$ cat config.mk
export PLATFORM = ihp-sg13g2
export DESIGN_NAME = dca_matrix_load2mreg
export DESIGN_NICKNAME = d
export VERILOG_FILES = /design/src/rtl/dca_matrix_load2mreg_pkg.sv /design/src/rtl/dca_matrix_load2mreg_counter.sv /design/src/rtl/dca_matrix_load2mreg.sv
export SDC_FILE = /design/constraint.sdc
export NUM_CORES = 1
export LEC_CHECK = 0
export BUFFER_PORTS_ARGS = -buffer_cell sg13g2_buf_2
export CORE_ASPECT_RATIO = 0.7
export CORE_MARGIN = 25
export CORE_UTILIZATION = 24
export DETAILED_ROUTE_END_ITERATION = 8
export HOLD_SLACK_MARGIN = 0.02
export PLACE_DENSITY = 0.84
export SLEW_MARGIN = 20
export SYNTH_ARGS = -nofsm -noshare
export SYNTH_HDL_FRONTEND = slang
export SYNTH_HIERARCHICAL = 1
export SYNTH_SLANG_ARGS = --single-unit
export TNS_END_PERCENT = 20
$ cat constraint.sdc
create_clock -name clk -period 0.8 [get_ports clk]
set_input_delay 0.04 -clock clk [delete_from_list [all_inputs] [get_ports clk]]
set_output_delay 0.04 -clock clk [all_outputs]
set_load 0.01 [all_outputs]
$ cat src/rtl/dca_matrix_load2mreg_pkg.sv
// Shared definitions for the load-to-mreg stage: matrix dimension helpers,
// default widths and the FSM state encoding.
package dca_matrix_load2mreg_pkg;

  localparam int DEFAULT_MATRIX_SIZE_PARA = 4;
  localparam int DEFAULT_BW_TENSOR_SCALAR = 32;

  // Square matrices: the size selector maps directly to the row/column count.
  function automatic int matrix_num_row(input int size_para);
    return (size_para < 1) ? 1 : size_para;
  endfunction

  function automatic int matrix_num_col(input int size_para);
    return (size_para < 1) ? 1 : size_para;
  endfunction

  localparam int DEFAULT_BW_TENSOR_ROW =
    matrix_num_col(DEFAULT_MATRIX_SIZE_PARA) * DEFAULT_BW_TENSOR_SCALAR;

  typedef enum logic [1:0] {
    ST_IDLE  = 2'd0,
    ST_LOAD  = 2'd1,
    ST_PAD   = 2'd2,
    ST_DRAIN = 2'd3
  } load2mreg_state_t;

endpackage

$ cat src/rtl/dca_matrix_load2mreg_counter.sv
// One-hot row counter: starts at bit 0, rotates left on each count and wraps
// back to bit 0 after the last position.
module dca_matrix_load2mreg_counter #(
  parameter int COUNT_LENGTH = 4
) (
  input  logic                    clk,
  input  logic                    rstnn,
  input  logic                    clear,
  input  logic                    count,
  output logic [COUNT_LENGTH-1:0] value,
  output logic                    is_last_count
);

  localparam logic [COUNT_LENGTH-1:0] INIT_VALUE = COUNT_LENGTH'(1);

  logic [COUNT_LENGTH-1:0] value_next;

  assign value_next[0] = value[COUNT_LENGTH-1];
  generate
    for (genvar gi = 1; gi < COUNT_LENGTH; gi++) begin : g_rotate
      assign value_next[gi] = value[gi-1];
    end
  endgenerate

  always_ff @(posedge clk or negedge rstnn) begin
    if (!rstnn) begin
      value <= INIT_VALUE;
    end else if (clear) begin
      value <= INIT_VALUE;
    end else if (count) begin
      value <= value_next;
    end
  end

  assign is_last_count = value[COUNT_LENGTH-1];

endmodule

$ cat src/rtl/dca_matrix_load2mreg.sv
// Streams tensor rows into the matrix register, zero-padding short tensors.
// Optional overflow drain: define DCA_MATRIX_LOAD2MREG_OVERFLOW_DRAIN_EN.
module dca_matrix_load2mreg
  import dca_matrix_load2mreg_pkg::*;
#(
  parameter int  MATRIX_SIZE_PARA = DEFAULT_MATRIX_SIZE_PARA,
  parameter int  BW_TENSOR_SCALAR = DEFAULT_BW_TENSOR_SCALAR,
  localparam int MATRIX_NUM_ROW   = matrix_num_row(MATRIX_SIZE_PARA),
  localparam int MATRIX_NUM_COL   = matrix_num_col(MATRIX_SIZE_PARA),
  localparam int BW_TENSOR_ROW    = MATRIX_NUM_COL * BW_TENSOR_SCALAR
) (
  input  logic                     clk,
  input  logic                     rstnn,
  input  logic                     clear,
  input  logic                     enable,
  output logic                     busy,
  output logic                     loadreg_wready,
  input  logic                     loadreg_wrequest,
  input  logic                     load_tensor_row_wvalid,
  input  logic                     load_tensor_row_wlast,
  output logic                     load_tensor_row_wready,
  input  logic [BW_TENSOR_ROW-1:0] load_tensor_row_wdata,
  output logic                     mreg_move_wenable,
  output logic [BW_TENSOR_ROW-1:0] mreg_move_wdata_list1d,
  output logic                     error_overflow
);

  load2mreg_state_t state_reg, state_next;

  logic                      hs;
  logic                      count_row;
  logic                      last_count;
  logic [MATRIX_NUM_ROW-1:0] row_onehot;

  dca_matrix_load2mreg_counter #(
    .COUNT_LENGTH (MATRIX_NUM_ROW)
  ) i_row_counter (
    .clk           (clk),
    .rstnn         (rstnn),
    .clear         (clear),
    .count         (count_row),
    .value         (row_onehot),
    .is_last_count (last_count)
  );

`ifdef DCA_MATRIX_LOAD2MREG_OVERFLOW_DRAIN_EN
  assign load_tensor_row_wready = enable & ((state_reg == ST_LOAD) | (state_reg == ST_DRAIN));
`else
  assign load_tensor_row_wready = enable & (state_reg == ST_LOAD);
`endif

  assign hs             = load_tensor_row_wvalid & load_tensor_row_wready;
  assign busy           = (state_reg != ST_IDLE);
  assign loadreg_wready = (state_reg == ST_IDLE);

  // Pad rows carry zeros; only live LOAD writes forward the upstream payload.
  assign mreg_move_wdata_list1d = (mreg_move_wenable && state_reg == ST_LOAD) ?
                                  load_tensor_row_wdata : '0;

  always_ff @(posedge clk or negedge rstnn) begin
    if (!rstnn) begin
      state_reg <= ST_IDLE;
    end else begin
      state_reg <= state_next;
    end
  end

`ifdef DCA_MATRIX_LOAD2MREG_OVERFLOW_DRAIN_EN
  logic drain_enter;
  logic error_overflow_reg;

  always_ff @(posedge clk or negedge rstnn) begin
    if (!rstnn) begin
      error_overflow_reg <= 1'b0;
    end else if (clear) begin
      error_overflow_reg <= 1'b0;
    end else if (drain_enter) begin
      error_overflow_reg <= 1'b1;
    end
  end

  assign error_overflow = error_overflow_reg;
`else
  assign error_overflow = 1'b0;
`endif

  always_comb begin
    state_next        = state_reg;
    mreg_move_wenable = 1'b0;
    count_row         = 1'b0;
`ifdef DCA_MATRIX_LOAD2MREG_OVERFLOW_DRAIN_EN
    drain_enter       = 1'b0;
`endif
    if (clear) begin
      state_next = ST_IDLE;
    end else if (enable) begin
      case (state_reg)
        ST_IDLE: begin
          if (loadreg_wrequest) state_next = ST_LOAD;
        end
        ST_LOAD: begin
          if (hs) begin
            mreg_move_wenable = 1'b1;
            count_row         = 1'b1;
            if (load_tensor_row_wlast) begin
              state_next = last_count ? ST_IDLE : ST_PAD;
            end else if (last_count) begin
`ifdef DCA_MATRIX_LOAD2MREG_OVERFLOW_DRAIN_EN
              state_next  = ST_DRAIN;
              drain_enter = 1'b1;
`else
              state_next  = ST_IDLE;
`endif
            end
          end
        end
        ST_PAD: begin
          mreg_move_wenable = 1'b1;
          count_row         = 1'b1;
          if (last_count) state_next = ST_IDLE;
        end
        default: begin
`ifdef DCA_MATRIX_LOAD2MREG_OVERFLOW_DRAIN_EN
          if (hs && load_tensor_row_wlast) state_next = ST_IDLE;
`else
          state_next = ST_IDLE;
`endif
        end
      endcase
    end
  end

endmodule

Word level (Yosys, flattened, before mapping)
Cells that the tools add are included.

word-level totals
  bits in registers = 6
  bits in latches = 0
  RAM bits = 0
  bits in read-only memories = 0
  input port bits = 135
  memories kept = 0

cells by class
  add/subtract/negate cells = 0
  $mul = 0
  divide/modulo/power cells = 0
  $lt $le $gt $ge = 0
  equality and inequality tests = 4
  shifts and indexed selects = 0
  multiplexer cells = 15
  bitwise operators = 2
  reduce and logical (&&, ||, !) cells = 6

operators by type and width
  operator                                              count
  2-to-1 mux 128 bit                                    1
  2-to-1 mux 2 bit                                      7
  2-to-1 mux 4 bit                                      2
  case mux 2 bit (3 select lines)                       1
  nonzero test 2 bit                                    3
  2-to-1 mux 1 bit                                      3
  != test 3 x 2 -> 1 bit (second input constant)        1
  != test 3 bit (second input constant)                 1
  AND reduction 3 bit                                   1
  bitwise AND 1 bit                                     2
  equality test 2 x 1 -> 1 bit (second input constant)  1
  equality test 2 bit (second input constant)           1
  zero test 2 bit                                       1
  case mux 1 bit (2 select lines)                       1
  logical AND 1 bit                                     1

Depth between registers and ports, before layout
Gate-level depths: netlist of run 1.

  depth in word-level cells = 9
  mapped depth = 5

Cells and area by module
The synthesis of run 1 kept the hierarchy.

modules (own cells, without submodules)
  module                        times used  cells each  area an instance (um^2)
  dca_matrix_load2mreg          1           166         1,589.4
  dca_matrix_load2mreg_counter  1           18          319.3

Worst setup path before layout of run 1
Ideal clock, no wire load.

  path type = register to register
  start point = reg state_reg[1]
  end point = reg i_row_counter.value[0]
  setup time = 0.121 ns
  data arrival time = 0.742 ns
  slack = -0.063 ns
  stages on the path, launching flop included = 5
  buffers on the path = 0
  clock period less this slack = 0.863 ns
  path through = dfrbpq_1 -> nand3b_1 -> a21oi_1 -> and2_1 -> nor3_2

on the way
  longest elaborated chain between the ends = 8
  elaborated cells on any way between the ends = 9
  those cells by class = eq/ne: 2; mux: 4; bitwise: 2; reduce/logical: 1

ends and longest elaborated chain
  item                                 RTL line                            RTL
  from (decl)                          dca_matrix_load2mreg.sv:28          load2mreg_state_t state_reg, state_next;
  from (signal assigned)               dca_matrix_load2mreg.sv:64          state_reg <= state_next;
  equality test 2 x 1 -> 1 bit         --
  bitwise AND 1 bit                    dca_matrix_load2mreg.sv:49          assign load_tensor_row_wready = enable & (state_reg == ST_LOAD);
  bitwise AND 1 bit                    dca_matrix_load2mreg.sv:52          assign hs = load_tensor_row_wvalid & load_tensor_row_wready;
  2-to-1 mux 1 bit                     --
  case mux 1 bit (2 select lines) (*)  --
  2-to-1 mux 1 bit (*) (2 in series)   --
  via mreg_move_wenable                dca_matrix_load2mreg.sv:23          output logic mreg_move_wenable,
  nonzero test 2 bit (no line) (*)     --
  to (signal assigned)                 dca_matrix_load2mreg_counter.sv:31  value <= value_next;
  to (decl)                            dca_matrix_load2mreg_counter.sv:10  output logic [COUNT_LENGTH-1:0] value,

Mark *: on every way through the listed nets, which the timed path passes. The rest lies on a longest branch.
A chain may end at the register's enable or synchronous reset.

Final worst setup path of run 1
  start point = reg state_reg[0]
  end point = out mreg_move_wdata_list1d[50]

on the way
  longest elaborated chain between the ends = 9
  elaborated cells on any way between the ends = 10
  those cells by class = eq/ne: 2; mux: 5; bitwise: 2; reduce/logical: 1

ends and longest elaborated chain
  item                             RTL line                                                                            RTL
  equality test 2 x 1 -> 1 bit     dca_matrix_load2mreg.sv:49, dca_matrix_load2mreg.sv:57, dca_matrix_load2mreg.sv:97
  bitwise AND 1 bit                dca_matrix_load2mreg.sv:49
  bitwise AND 1 bit                dca_matrix_load2mreg.sv:52
  2-to-1 mux 1 bit                 dca_matrix_load2mreg.sv:102                                                         if (hs) begin
  case mux 1 bit (2 select lines)  dca_matrix_load2mreg.sv:97                                                          case (state_reg)
  2-to-1 mux 1 bit                 dca_matrix_load2mreg.sv:96                                                          end else if (enable) begin
  2-to-1 mux 1 bit                 dca_matrix_load2mreg.sv:94                                                          if (clear) begin
  logical AND 1 bit (*)            dca_matrix_load2mreg.sv:57                                                          assign mreg_move_wdata_list1d = (mreg_move_wenable && state_reg == ST_LOAD) ?
  2-to-1 mux 128 bit (*)           dca_matrix_load2mreg.sv:57
  to (decl)                        dca_matrix_load2mreg.sv:24                                                          output logic [BW_TENSOR_ROW-1:0] mreg_move_wdata_list1d,

Every way passes the cells marked *; elsewhere a longest branch is shown, timed or not.

==> results of run 1 <==
layout make-up:
| type | count | area, um2 |
|---|---|---|
| Tie cell | 1 | 7.26 |
| Fill cell | 402 | 2450 |
| Inverter | 1 | 5.44 |
| Clock buffer | 3 | 43.5 |
| Sequential cell | 6 | 296 |
| Timing Repair Buffer | 310 | 3320 |
| Multi-Input combinational cell | 159 | 1460 |
critical path, cell delays in order (launching register included):
cell	delay, ps
dfrbpq_2	180
nand3_1	100
nor3_2	150
buf_8	140
buf_8	80
buf_2	70
and2_1	110
buf_8	90
what timing repair did:
item                       CTS  global route
setup buffers                1             5
setup endpoints to repair  134           136
pin swaps                   33            16
hold buffers                 0             0
resized for setup           34            16
through the flow:
step | std cells | total power [mW] | TNS [ps] | worst slack (ps) | cell area [um2]
2_1_floorplan | 182 | 0.502 | -2810 | -26.1 | 1900
3_3_place_gp | 469 | 0.793 | -11770 | -139 | 4550
3_5_place_dp | 471 | 0.806 | -16430 | -246 | 4570
4_1_cts | 475 | 1.04 | -40570 | -364 | 4930
5_1_grt | 480 | 1.11 | -46300 | -412 | 5130
6_report | 480 | 1.06 | -36830 | -329 | 5130
power breakdown:
part           switching (mW)  total [mW]  internal [mW]
Clock                  0.0692       0.206          0.136
Combinational           0.154       0.435          0.281
Sequential            0.00195       0.417          0.416
worst paths after layout:
path | startpoint | endpoint | slack [ps] | cells past startpoint
setup / recovery | state_reg[0] | mreg_move_wdata_list1d[50] | -330 | 7
hold / removal | rstnn | i_row_counter/value[1] | 100 | 1
setup reg to reg | state_reg[0] | i_row_counter/value[0] | -170 | 6
hold reg to reg | i_row_counter/value[1] | i_row_counter/value[2] | 300 | 2
max in group asynchronous | rstnn | state_reg[1] | 680 | 1
min in group clk | loadreg_wrequest | state_reg[0] | 110 | 3
metal layers:
metal   vias to the layer above  track usage  share of wire
Metal5                        -            0        0.00076
Metal2                     1044        0.274           0.60
Metal4                        2            0          0.020
Metal3                       77        0.141           0.38
Metal1                     1146            -              -
==> impl_results.md, run 1 <==
* Nets in the synthesized netlist at 317
* Largest net degree at the start of global routing at 9
* Num Clock Sinks at 6
* Die Wd at 156 um
* Most common cell after layout, fill and taps aside: buf_2
* Timing-limited maximum frequency at 886 MHz
* Die Ht at 124 um
* Power density relative to cell area at 206 mW/mm2
* Average cell area after synthesis at 10.4 um2
* Max transition margin at 0.937
* Detail-routed net length per standard cell at 33.0 um
* Wire length reported by the detailed router at 15,800 um
* Number of buffers added by the clock tree synthesis step at 3
* First-pass GRT wire length at 20,400 um
* H-tree depth reported by CTS at 1
* Category of the critical setup timing path: reg -> out
* Most frequent cells in the layout: 273 x buf_2, 130 x and2_1, 19 x buf_8
* Cell at the root of the clock tree: buf_4
* Cell area after synthesis at 0.00190 mm2
* Total congestion overflow at 0
* Post-Synthesis Cells at 182
* Post-detailed-route DRC marker count at 0
* Number of global-route vias before repair at 2,158
* Time the final worst path needs with I/O delays and setup at 1130 ps
* Starting DRC count in detailed routing at 111
* Clock tree from TritonCTS: built
* Final Worst Setup Slack at -329 ps
* Detailed-routed wire length on Metal3 at 6070 um
* Worst slew pin tran at 157 ps
* Max-cap viol count at 0
* Maximum vdd drop at 6.81 mV
* Via total after detailed routing at 2,269
* Largest register FFs at 4
* Worst clock skew at 0.919 ps
* Required time worst endpoint at 760 ps
* Post-route core utilization at 0.677
* Average via count per standard cell at 4.73
* Clock Latency Late Sink at 160 ps
* WP data arrival at 1090 ps
* Number of placement rows at 19
* Number of setup violations in the final report at 134
* Max-fanout violation count at 0
* Element type at the critical path start: register
* Overall die area at 0.0194 mm2
* Global Route Usage Sum at 0.100
* Class of the tightest hold or removal check: in -> async
* Share of post-route cells with drive strength above 1 at 0.638
* Area growth from synthesis to final layout at 171%
* Pre-antenna DRT Iters at 4
* Starting density of the core at 0.250
* Number of warnings reported in the yosys synthesis log at 4
* Number of tap instances at 0
* Crit path capture type: output pin
* Final antenna-violating net count at 0
* NumNets Final at 617
* Result of the run: finished with violations
* Setup repair after global routing missed its margin: true
* Top-level I/O count at 268
* Endpoints failing hold at 0
* Failing checks: setup timing
* DRT Metal2 WL at 9440 um
* Antenna diode instance count at 0
* Initial antenna violation count at 0
* Core footprint at 0.00758 mm2
* Bufs on Longest Clock Path at 2
* Port buffer count at 266
* Metal4 wire len at 318 um
* GP Congestion at 0.662
* Clock-pin slew of the registers on the worst-case setup and hold paths at 30 ps
* Maximum fanout along the worst path at 8
* Ratio of final minimum period to clock period at 1.41
* Leakage power at 214 nW
* Max-slew violation total from the final report at 0
* Hold_ws at 102 ps
* Total half-perimeter wirelength after legalization and detailed placement at 14,000 um
Note: power is estimated with default switching activity, not from simulation.
==> run 2, diff against run 1 <==
--- a/config.mk
+++ b/config.mk
@@ -6,12 +6,13 @@
 export NUM_CORES = 1
 export LEC_CHECK = 0
 export BUFFER_PORTS_ARGS = -buffer_cell sg13g2_buf_2
+export CAP_MARGIN = 20
 export CORE_ASPECT_RATIO = 0.7
 export CORE_MARGIN = 25
-export CORE_UTILIZATION = 24
+export CORE_UTILIZATION = 28
 export DETAILED_ROUTE_END_ITERATION = 8
 export HOLD_SLACK_MARGIN = 0.02
-export PLACE_DENSITY = 0.84
+export PLACE_DENSITY = 0.92
 export SLEW_MARGIN = 20
 export SYNTH_ARGS = -nofsm -noshare
 export SYNTH_HDL_FRONTEND = slang
==> constraint.sdc (replaced) <==
create_clock -name clk -period 1.4 [get_ports clk]
set_input_delay 0.07 -clock clk [delete_from_list [all_inputs] [get_ports clk]]
set_output_delay 0.07 -clock clk [all_outputs]
set_load 0.01 [all_outputs]
==> run 2 against run 1 <==
Largest power group is now registers. Clock-buffer cell count stayed put. Highest routed layer is now Metal4. Sequential power is 43% lower. Cell area is 14% lower. Total power is 46% lower. Largest cell class unchanged. Critical path type unchanged. Worst setup slack better by 410 ps. Wire length is 4.4% lower. Worst hold slack better by 3.1 ps. Final cell count is 4.4% lower. The run now ends clean. Critical path depth stayed put. Sequential cell count stayed put.
==> impl_results.md, run 2 (synthesized netlist as in run 1, its figures left out) <==
* Result of the run: finished clean
* Most common cell after layout, fill and taps aside: buf_2
* Num Clock Sinks at 6
* Kind of cell adding the most delay to the critical path: buffers and inverters
* Filler instances at 345
* Crit path capture type: output pin
* Bufs on Longest Clock Path at 2
* Post-route core utilization at 0.704
* Timing-limited maximum frequency at 756 MHz
* Overall die area at 0.0176 mm2
* Largest net degree at the start of global routing at 9
* WP depth at 7
* Number of setup violations in the final report at 0
* Pre-CTS setup slack at 173 ps
* Hold buffer count at CTS at 0
* Internal power at 0.449 mW
* Final antenna-violating net count at 0
* Max stage delay cell, worst path: dfrbpq_1
* Largest register FFs at 4
* Starting DRC count in detailed routing at 119
* Number of global-route vias before repair at 2,108
* Pre-antenna DRT Iters at 4
* Die Wd at 148 um
* Area growth from synthesis to final layout at 132%
* Ratio of final minimum period to clock period at 0.945
* Share of total power in sequential cells at 0.422
* Category of the critical setup timing path: reg -> out
* Antenna diode instance count at 0
* Maximum vdd drop at 2.83 mV
* Clock Latency Late Sink at 160 ps
* Most frequent cells in the layout: 280 x buf_2, 130 x and2_1, 9 x buf_1
* NumNets Final at 596
* Clock-pin slew of the registers on the worst-case setup and hold paths at 30 ps
* Total half-perimeter wirelength after legalization and detailed placement at 14,200 um
* Leakage power at 152 nW
* First-pass GRT wire length at 19,500 um
* Number of tap instances at 0
* Power density relative to cell area at 129 mW/mm2
* Element type at the critical path start: register
* Max-slew violation total from the final report at 0
* Hold_ws at 105 ps
* GP Congestion at 0.668
* Wire length reported by the detailed router at 15,100 um
* Average via count per standard cell at 4.59
* Number of placement rows at 17
* Class of the tightest hold or removal check: in -> reg
* Slowest cell delay on critical path at 230 ps
* Die Ht at 119 um
* Total congestion overflow at 0
* Core footprint at 0.00626 mm2
* Start of the worst register-to-register path: state_reg[1]
* Max-fanout violation count at 0
* Required time worst endpoint at 1330 ps
* Top-level I/O count at 268
* Max-cap viol count at 0
* Proportion of total power due to net switching at 0.208
* Cell at the root of the clock tree: buf_4
* Share of post-route cells with drive strength above 1 at 0.621
* Number of buffers added by the clock tree synthesis step at 3
* Endpoints failing hold at 0
* Sw Pwr at 0.118 mW
* Via total after detailed routing at 2,106
* Worst clock skew at 2.72 ps
* Final Worst Setup Slack at 76.8 ps
* Startpoint of the most critical hold path: clear
* Cell count after placement at 456
* Hold depth at 2
* Clock tree from TritonCTS: built
* List of cells traversed by the critical path: nand3_1 -> nor3_2 -> buf_2 -> buf_1 -> buf_2 -> and2_1 -> buf_2
* Reg-to-reg slack, setup at 490 ps
* Worst setup path startpoint: state_reg[0]
* CP most frequent cell: buf_2
* Detail-routed net length per standard cell at 33.0 um
* Worst Path Buf+Inv at 4
* Worst Reg-to-Reg Cells at 5
* WP data arrival at 1250 ps
* End point of the most critical hold path: i_row_counter/value[2]
* H-tree depth reported by CTS at 1
* Post-detailed-route DRC marker count at 0
* Maximum fanout along the worst path at 7
* Port buffer count at 266
* Final cell count without fillers at 459
* Part of the total power dissipated in combinational logic at 0.372
* Global Route Usage Sum at 0.108
* Max transition margin at 0.948
* Starting density of the core at 0.303
* Worst slew pin tran at 131 ps
* Part of the total power dissipated in the clock network at 0.206
* Reg2reg end: i_row_counter/value[1]
* Initial antenna violation count at 0
* Time the final worst path needs with I/O delays and setup at 1320 ps
* Setup repair after global routing missed its margin: true
## run 2: cell type report
type                    count  area (um2)  share of cell area
tie cells                   1        7.26             0.00165
repair buffers            289        2610               0.591
clock buffers               3        43.5             0.00988
flip-flops and latches      6         294              0.0667
inverters                   1        5.44             0.00124
multi-input cells         159        1450               0.329
## run 2: per-layer routing
| layer | vias up | part of all wire | GRT usage | wire length, um |
|---|---|---|---|---|
| Metal1 | 1103 | - | - | - |
| Metal2 | 967 | 0.57 | 0.283 | 8650 |
| Metal3 | 36 | 0.42 | 0.165 | 6340 |
| Metal4 | 0 | 0.0093 | 0 | 141 |
| Metal5 | - | 0 | 0 | 0 |
## run 2: through the flow
stage               cell area, um2  power, mW  setup TNS (ps)
finish                        4410      0.567               0
floorplan                     1900      0.287               0
CTS                           4390      0.565               0
global placement              4340      0.443               0
detailed placement            4340      0.449               0
global route                  4410      0.593            -154
## run 2: timing repair
item	4_1_cts	5_1_grt
setup buffers	0	0
cloned	0	0
gates resized for setup	2	11
endpoints found under the setup margin	2	75
## run 2: worst max path at each step
stage | endpoint | slack, ps
after floorplan | i_row_counter/value[0] | 540
after global placement | mreg_move_wdata_list1d[98] | 230
after detailed placement | mreg_move_wdata_list1d[101] | 170
after CTS | mreg_move_wdata_list1d[102] | 1
after global routing | mreg_move_wdata_list1d[104] | -20
final | mreg_move_wdata_list1d[42] | 80
## run 2: worst register-to-register path, stage by stage, from the launching register on
cell and delay, ps:
dfrbpq_1 230, nand3b_1 120, a21oi_1 110, buf_1 160, nand2b_1 110, a21oi_1 60
## run 2: power groups by stage
| stage | clock network (mW) | logic, mW | registers, mW |
|---|---|---|---|
| 2_1_floorplan | 0 | 0.0454 | 0.241 |
| 3_3_place_gp | 0 | 0.201 | 0.241 |
| 3_5_place_dp | 0 | 0.208 | 0.242 |
| 4_1_cts | 0.117 | 0.208 | 0.239 |
| 5_1_grt | 0.127 | 0.226 | 0.240 |
| 6_report | 0.117 | 0.211 | 0.239 |
==> run 3, diff against run 2 <==
--- a/config.mk
+++ b/config.mk
@@ -5,7 +5,7 @@
 export SDC_FILE = /design/constraint.sdc
 export NUM_CORES = 1
 export LEC_CHECK = 0
-export BUFFER_PORTS_ARGS = -buffer_cell sg13g2_buf_2
+export BUFFER_PORTS_ARGS = -buffer_cell sg13g2_buf_1
 export CAP_MARGIN = 20
 export CORE_ASPECT_RATIO = 0.7
 export CORE_MARGIN = 25
==> run 3 against run 2 <==
Sequential cell count unchanged. Worst hold slack improved by 19 ps. Clock-buffer cell count did not move. Cell area decreased by 9.4%. Sequential power is essentially flat. First-iteration DRC count fell by 9.2%. Largest cell class unchanged.
==> impl_results.md, run 3 (synthesized netlist as in run 1, its figures left out) <==
* Result of the run: finished clean
* Number of placement rows at 17
* Crit path capture type: output pin
* WP data arrival at 1260 ps
* Area growth from synthesis to final layout at 111%
* Number of global-route vias before repair at 2,054
* Category of the critical setup timing path: reg -> out
* Largest net degree at the start of global routing at 9
* Max transition margin at 0.933
* Clock Latency Late Sink at 160 ps
* Max-fanout violation count at 0
* Cell count after placement at 457
* Class of the tightest hold or removal check: in -> reg
* Final cell count without fillers at 462
* Top-level I/O count at 268
* GP Congestion at 0.678
* Filler instances at 364
* Cell at the root of the clock tree: buf_4
* Timing-limited maximum frequency at 753 MHz
* Total congestion overflow at 0
* Port buffer count at 266
* Die Ht at 119 um
* Starting DRC count in detailed routing at 108
* Element type at the critical path start: register
* Antenna diode instance count at 0
* Most frequent cells in the layout: 278 x buf_1, 130 x and2_1, 9 x buf_2
* Clock tree from TritonCTS: built
* Time the final worst path needs with I/O delays and setup at 1330 ps
* NumNets Final at 599
* Worst clock skew at 2.88 ps
* Initial antenna violation count at 0
* Pre-antenna DRT Iters at 4
* Number of setup violations in the final report at 0
* Leakage power at 163 nW
* Pre-CTS setup slack at 164 ps
* Bufs on Longest Clock Path at 2
* Max-cap viol count at 0
* Average via count per standard cell at 4.62
* Total half-perimeter wirelength after legalization and detailed placement at 13,800 um
* Number of tap instances at 0
* Endpoints failing hold at 0
* Most common cell after layout, fill and taps aside: buf_1
* Die Wd at 148 um
* Post-detailed-route DRC marker count at 0
* Clock-pin slew of the registers on the worst-case setup and hold paths at 30 ps
* Final Worst Setup Slack at 72.2 ps
* Core footprint at 0.00626 mm2
* Wire length reported by the detailed router at 14,500 um
* Total Neg Setup Slack at 0 ps
* Ratio of final minimum period to clock period at 0.948
* Starting density of the core at 0.303
* Detail-routed net length per standard cell at 31.3 um
* Overall die area at 0.0176 mm2
* Post-route core utilization at 0.638
* Power, Total at 0.526 mW
* Maximum vdd drop at 2.26 mV
* Max-slew violation total from the final report at 0
* H-tree depth reported by CTS at 1
* Maximum fanout along the worst path at 7
* Worst slew pin tran at 168 ps
* Number of buffers added by the clock tree synthesis step at 3
* Num Clock Sinks at 6
* Via total after detailed routing at 2,135
* Largest register FFs at 4
* Global Route Usage Sum at 0.105
* Power density relative to cell area at 132 mW/mm2
* Required time worst endpoint at 1330 ps
* First-pass GRT wire length at 19,000 um
* Share of post-route cells with drive strength above 1 at 0.0433
* Final antenna-violating net count at 0
==> run 3: path summary, 6_finish.rpt <==
| check | startpoint | to | slack, ps | cells after the start |
|---|---|---|---|---|
| setup / recovery | state_reg[0] | mreg_move_wdata_list1d[103] | 70 | 7 |
| setup reg to reg | state_reg[0] | state_reg[1] | 460 | 5 |
| hold / removal | loadreg_wrequest | state_reg[0] | 120 | 3 |
| min in group asynchronous | rstnn | state_reg[0] | 210 | 1 |
| hold reg to reg | i_row_counter/value[2] | i_row_counter/value[3] | 300 | 2 |
| max in group asynchronous | rstnn | i_row_counter/value[1] | 1170 | 1 |
==> run 3: metrics by stage <==
| stage | instance area, um2 | hold WS [ps] |
|---|---|---|
| 6_report | 3990 | 124 |
| 5_1_grt | 3990 | 136 |
| 4_1_cts | 3960 | 116 |
| 3_5_place_dp | 3900 | 286 |
| 3_3_place_gp | 3900 | 286 |
| 2_1_floorplan | 1900 | 123 |
==> run 3: repair_timing <==
item,in CTS,in global routing
endpoints found under the hold margin,0,0
endpoints found under the setup margin,11,39
resized for setup,0,11
pin swaps,0,2
hold buffers,0,0
setup buffers,2,0
==> run 3: final cells by class <==
class / count / area, um2 / area share
repair buffers: 292 / 2190 / 0.548
flip-flops and latches: 6 / 296 / 0.0741
tie cells: 1 / 7.26 / 0.00182
multi-input cells: 159 / 1450 / 0.363
inverters: 1 / 5.44 / 0.00136
clock buffers: 3 / 43.5 / 0.0109
==> run 3: routing by layer <==
layer	routed length (um)	vias up	global-route usage
Metal1	-	1110	-
Metal2	8070	967	0.281
Metal3	6110	58	0.154
Metal4	303	0	0
Metal5	0	-	0
==> run 3: worst max-delay path, cell delays in order (launching register included) <==
cell and delay (ps):
dfrbpq_2 210, nand3_1 140, nor3_2 170, buf_8 120, buf_2 100, buf_2 110
and2_1 90, buf_1 140
==> run 3: power breakdown <==
group	internal [mW]	switching, mW
logic	0.0914	0.0751
clock network	0.0780	0.0409
registers	0.237	0.00274
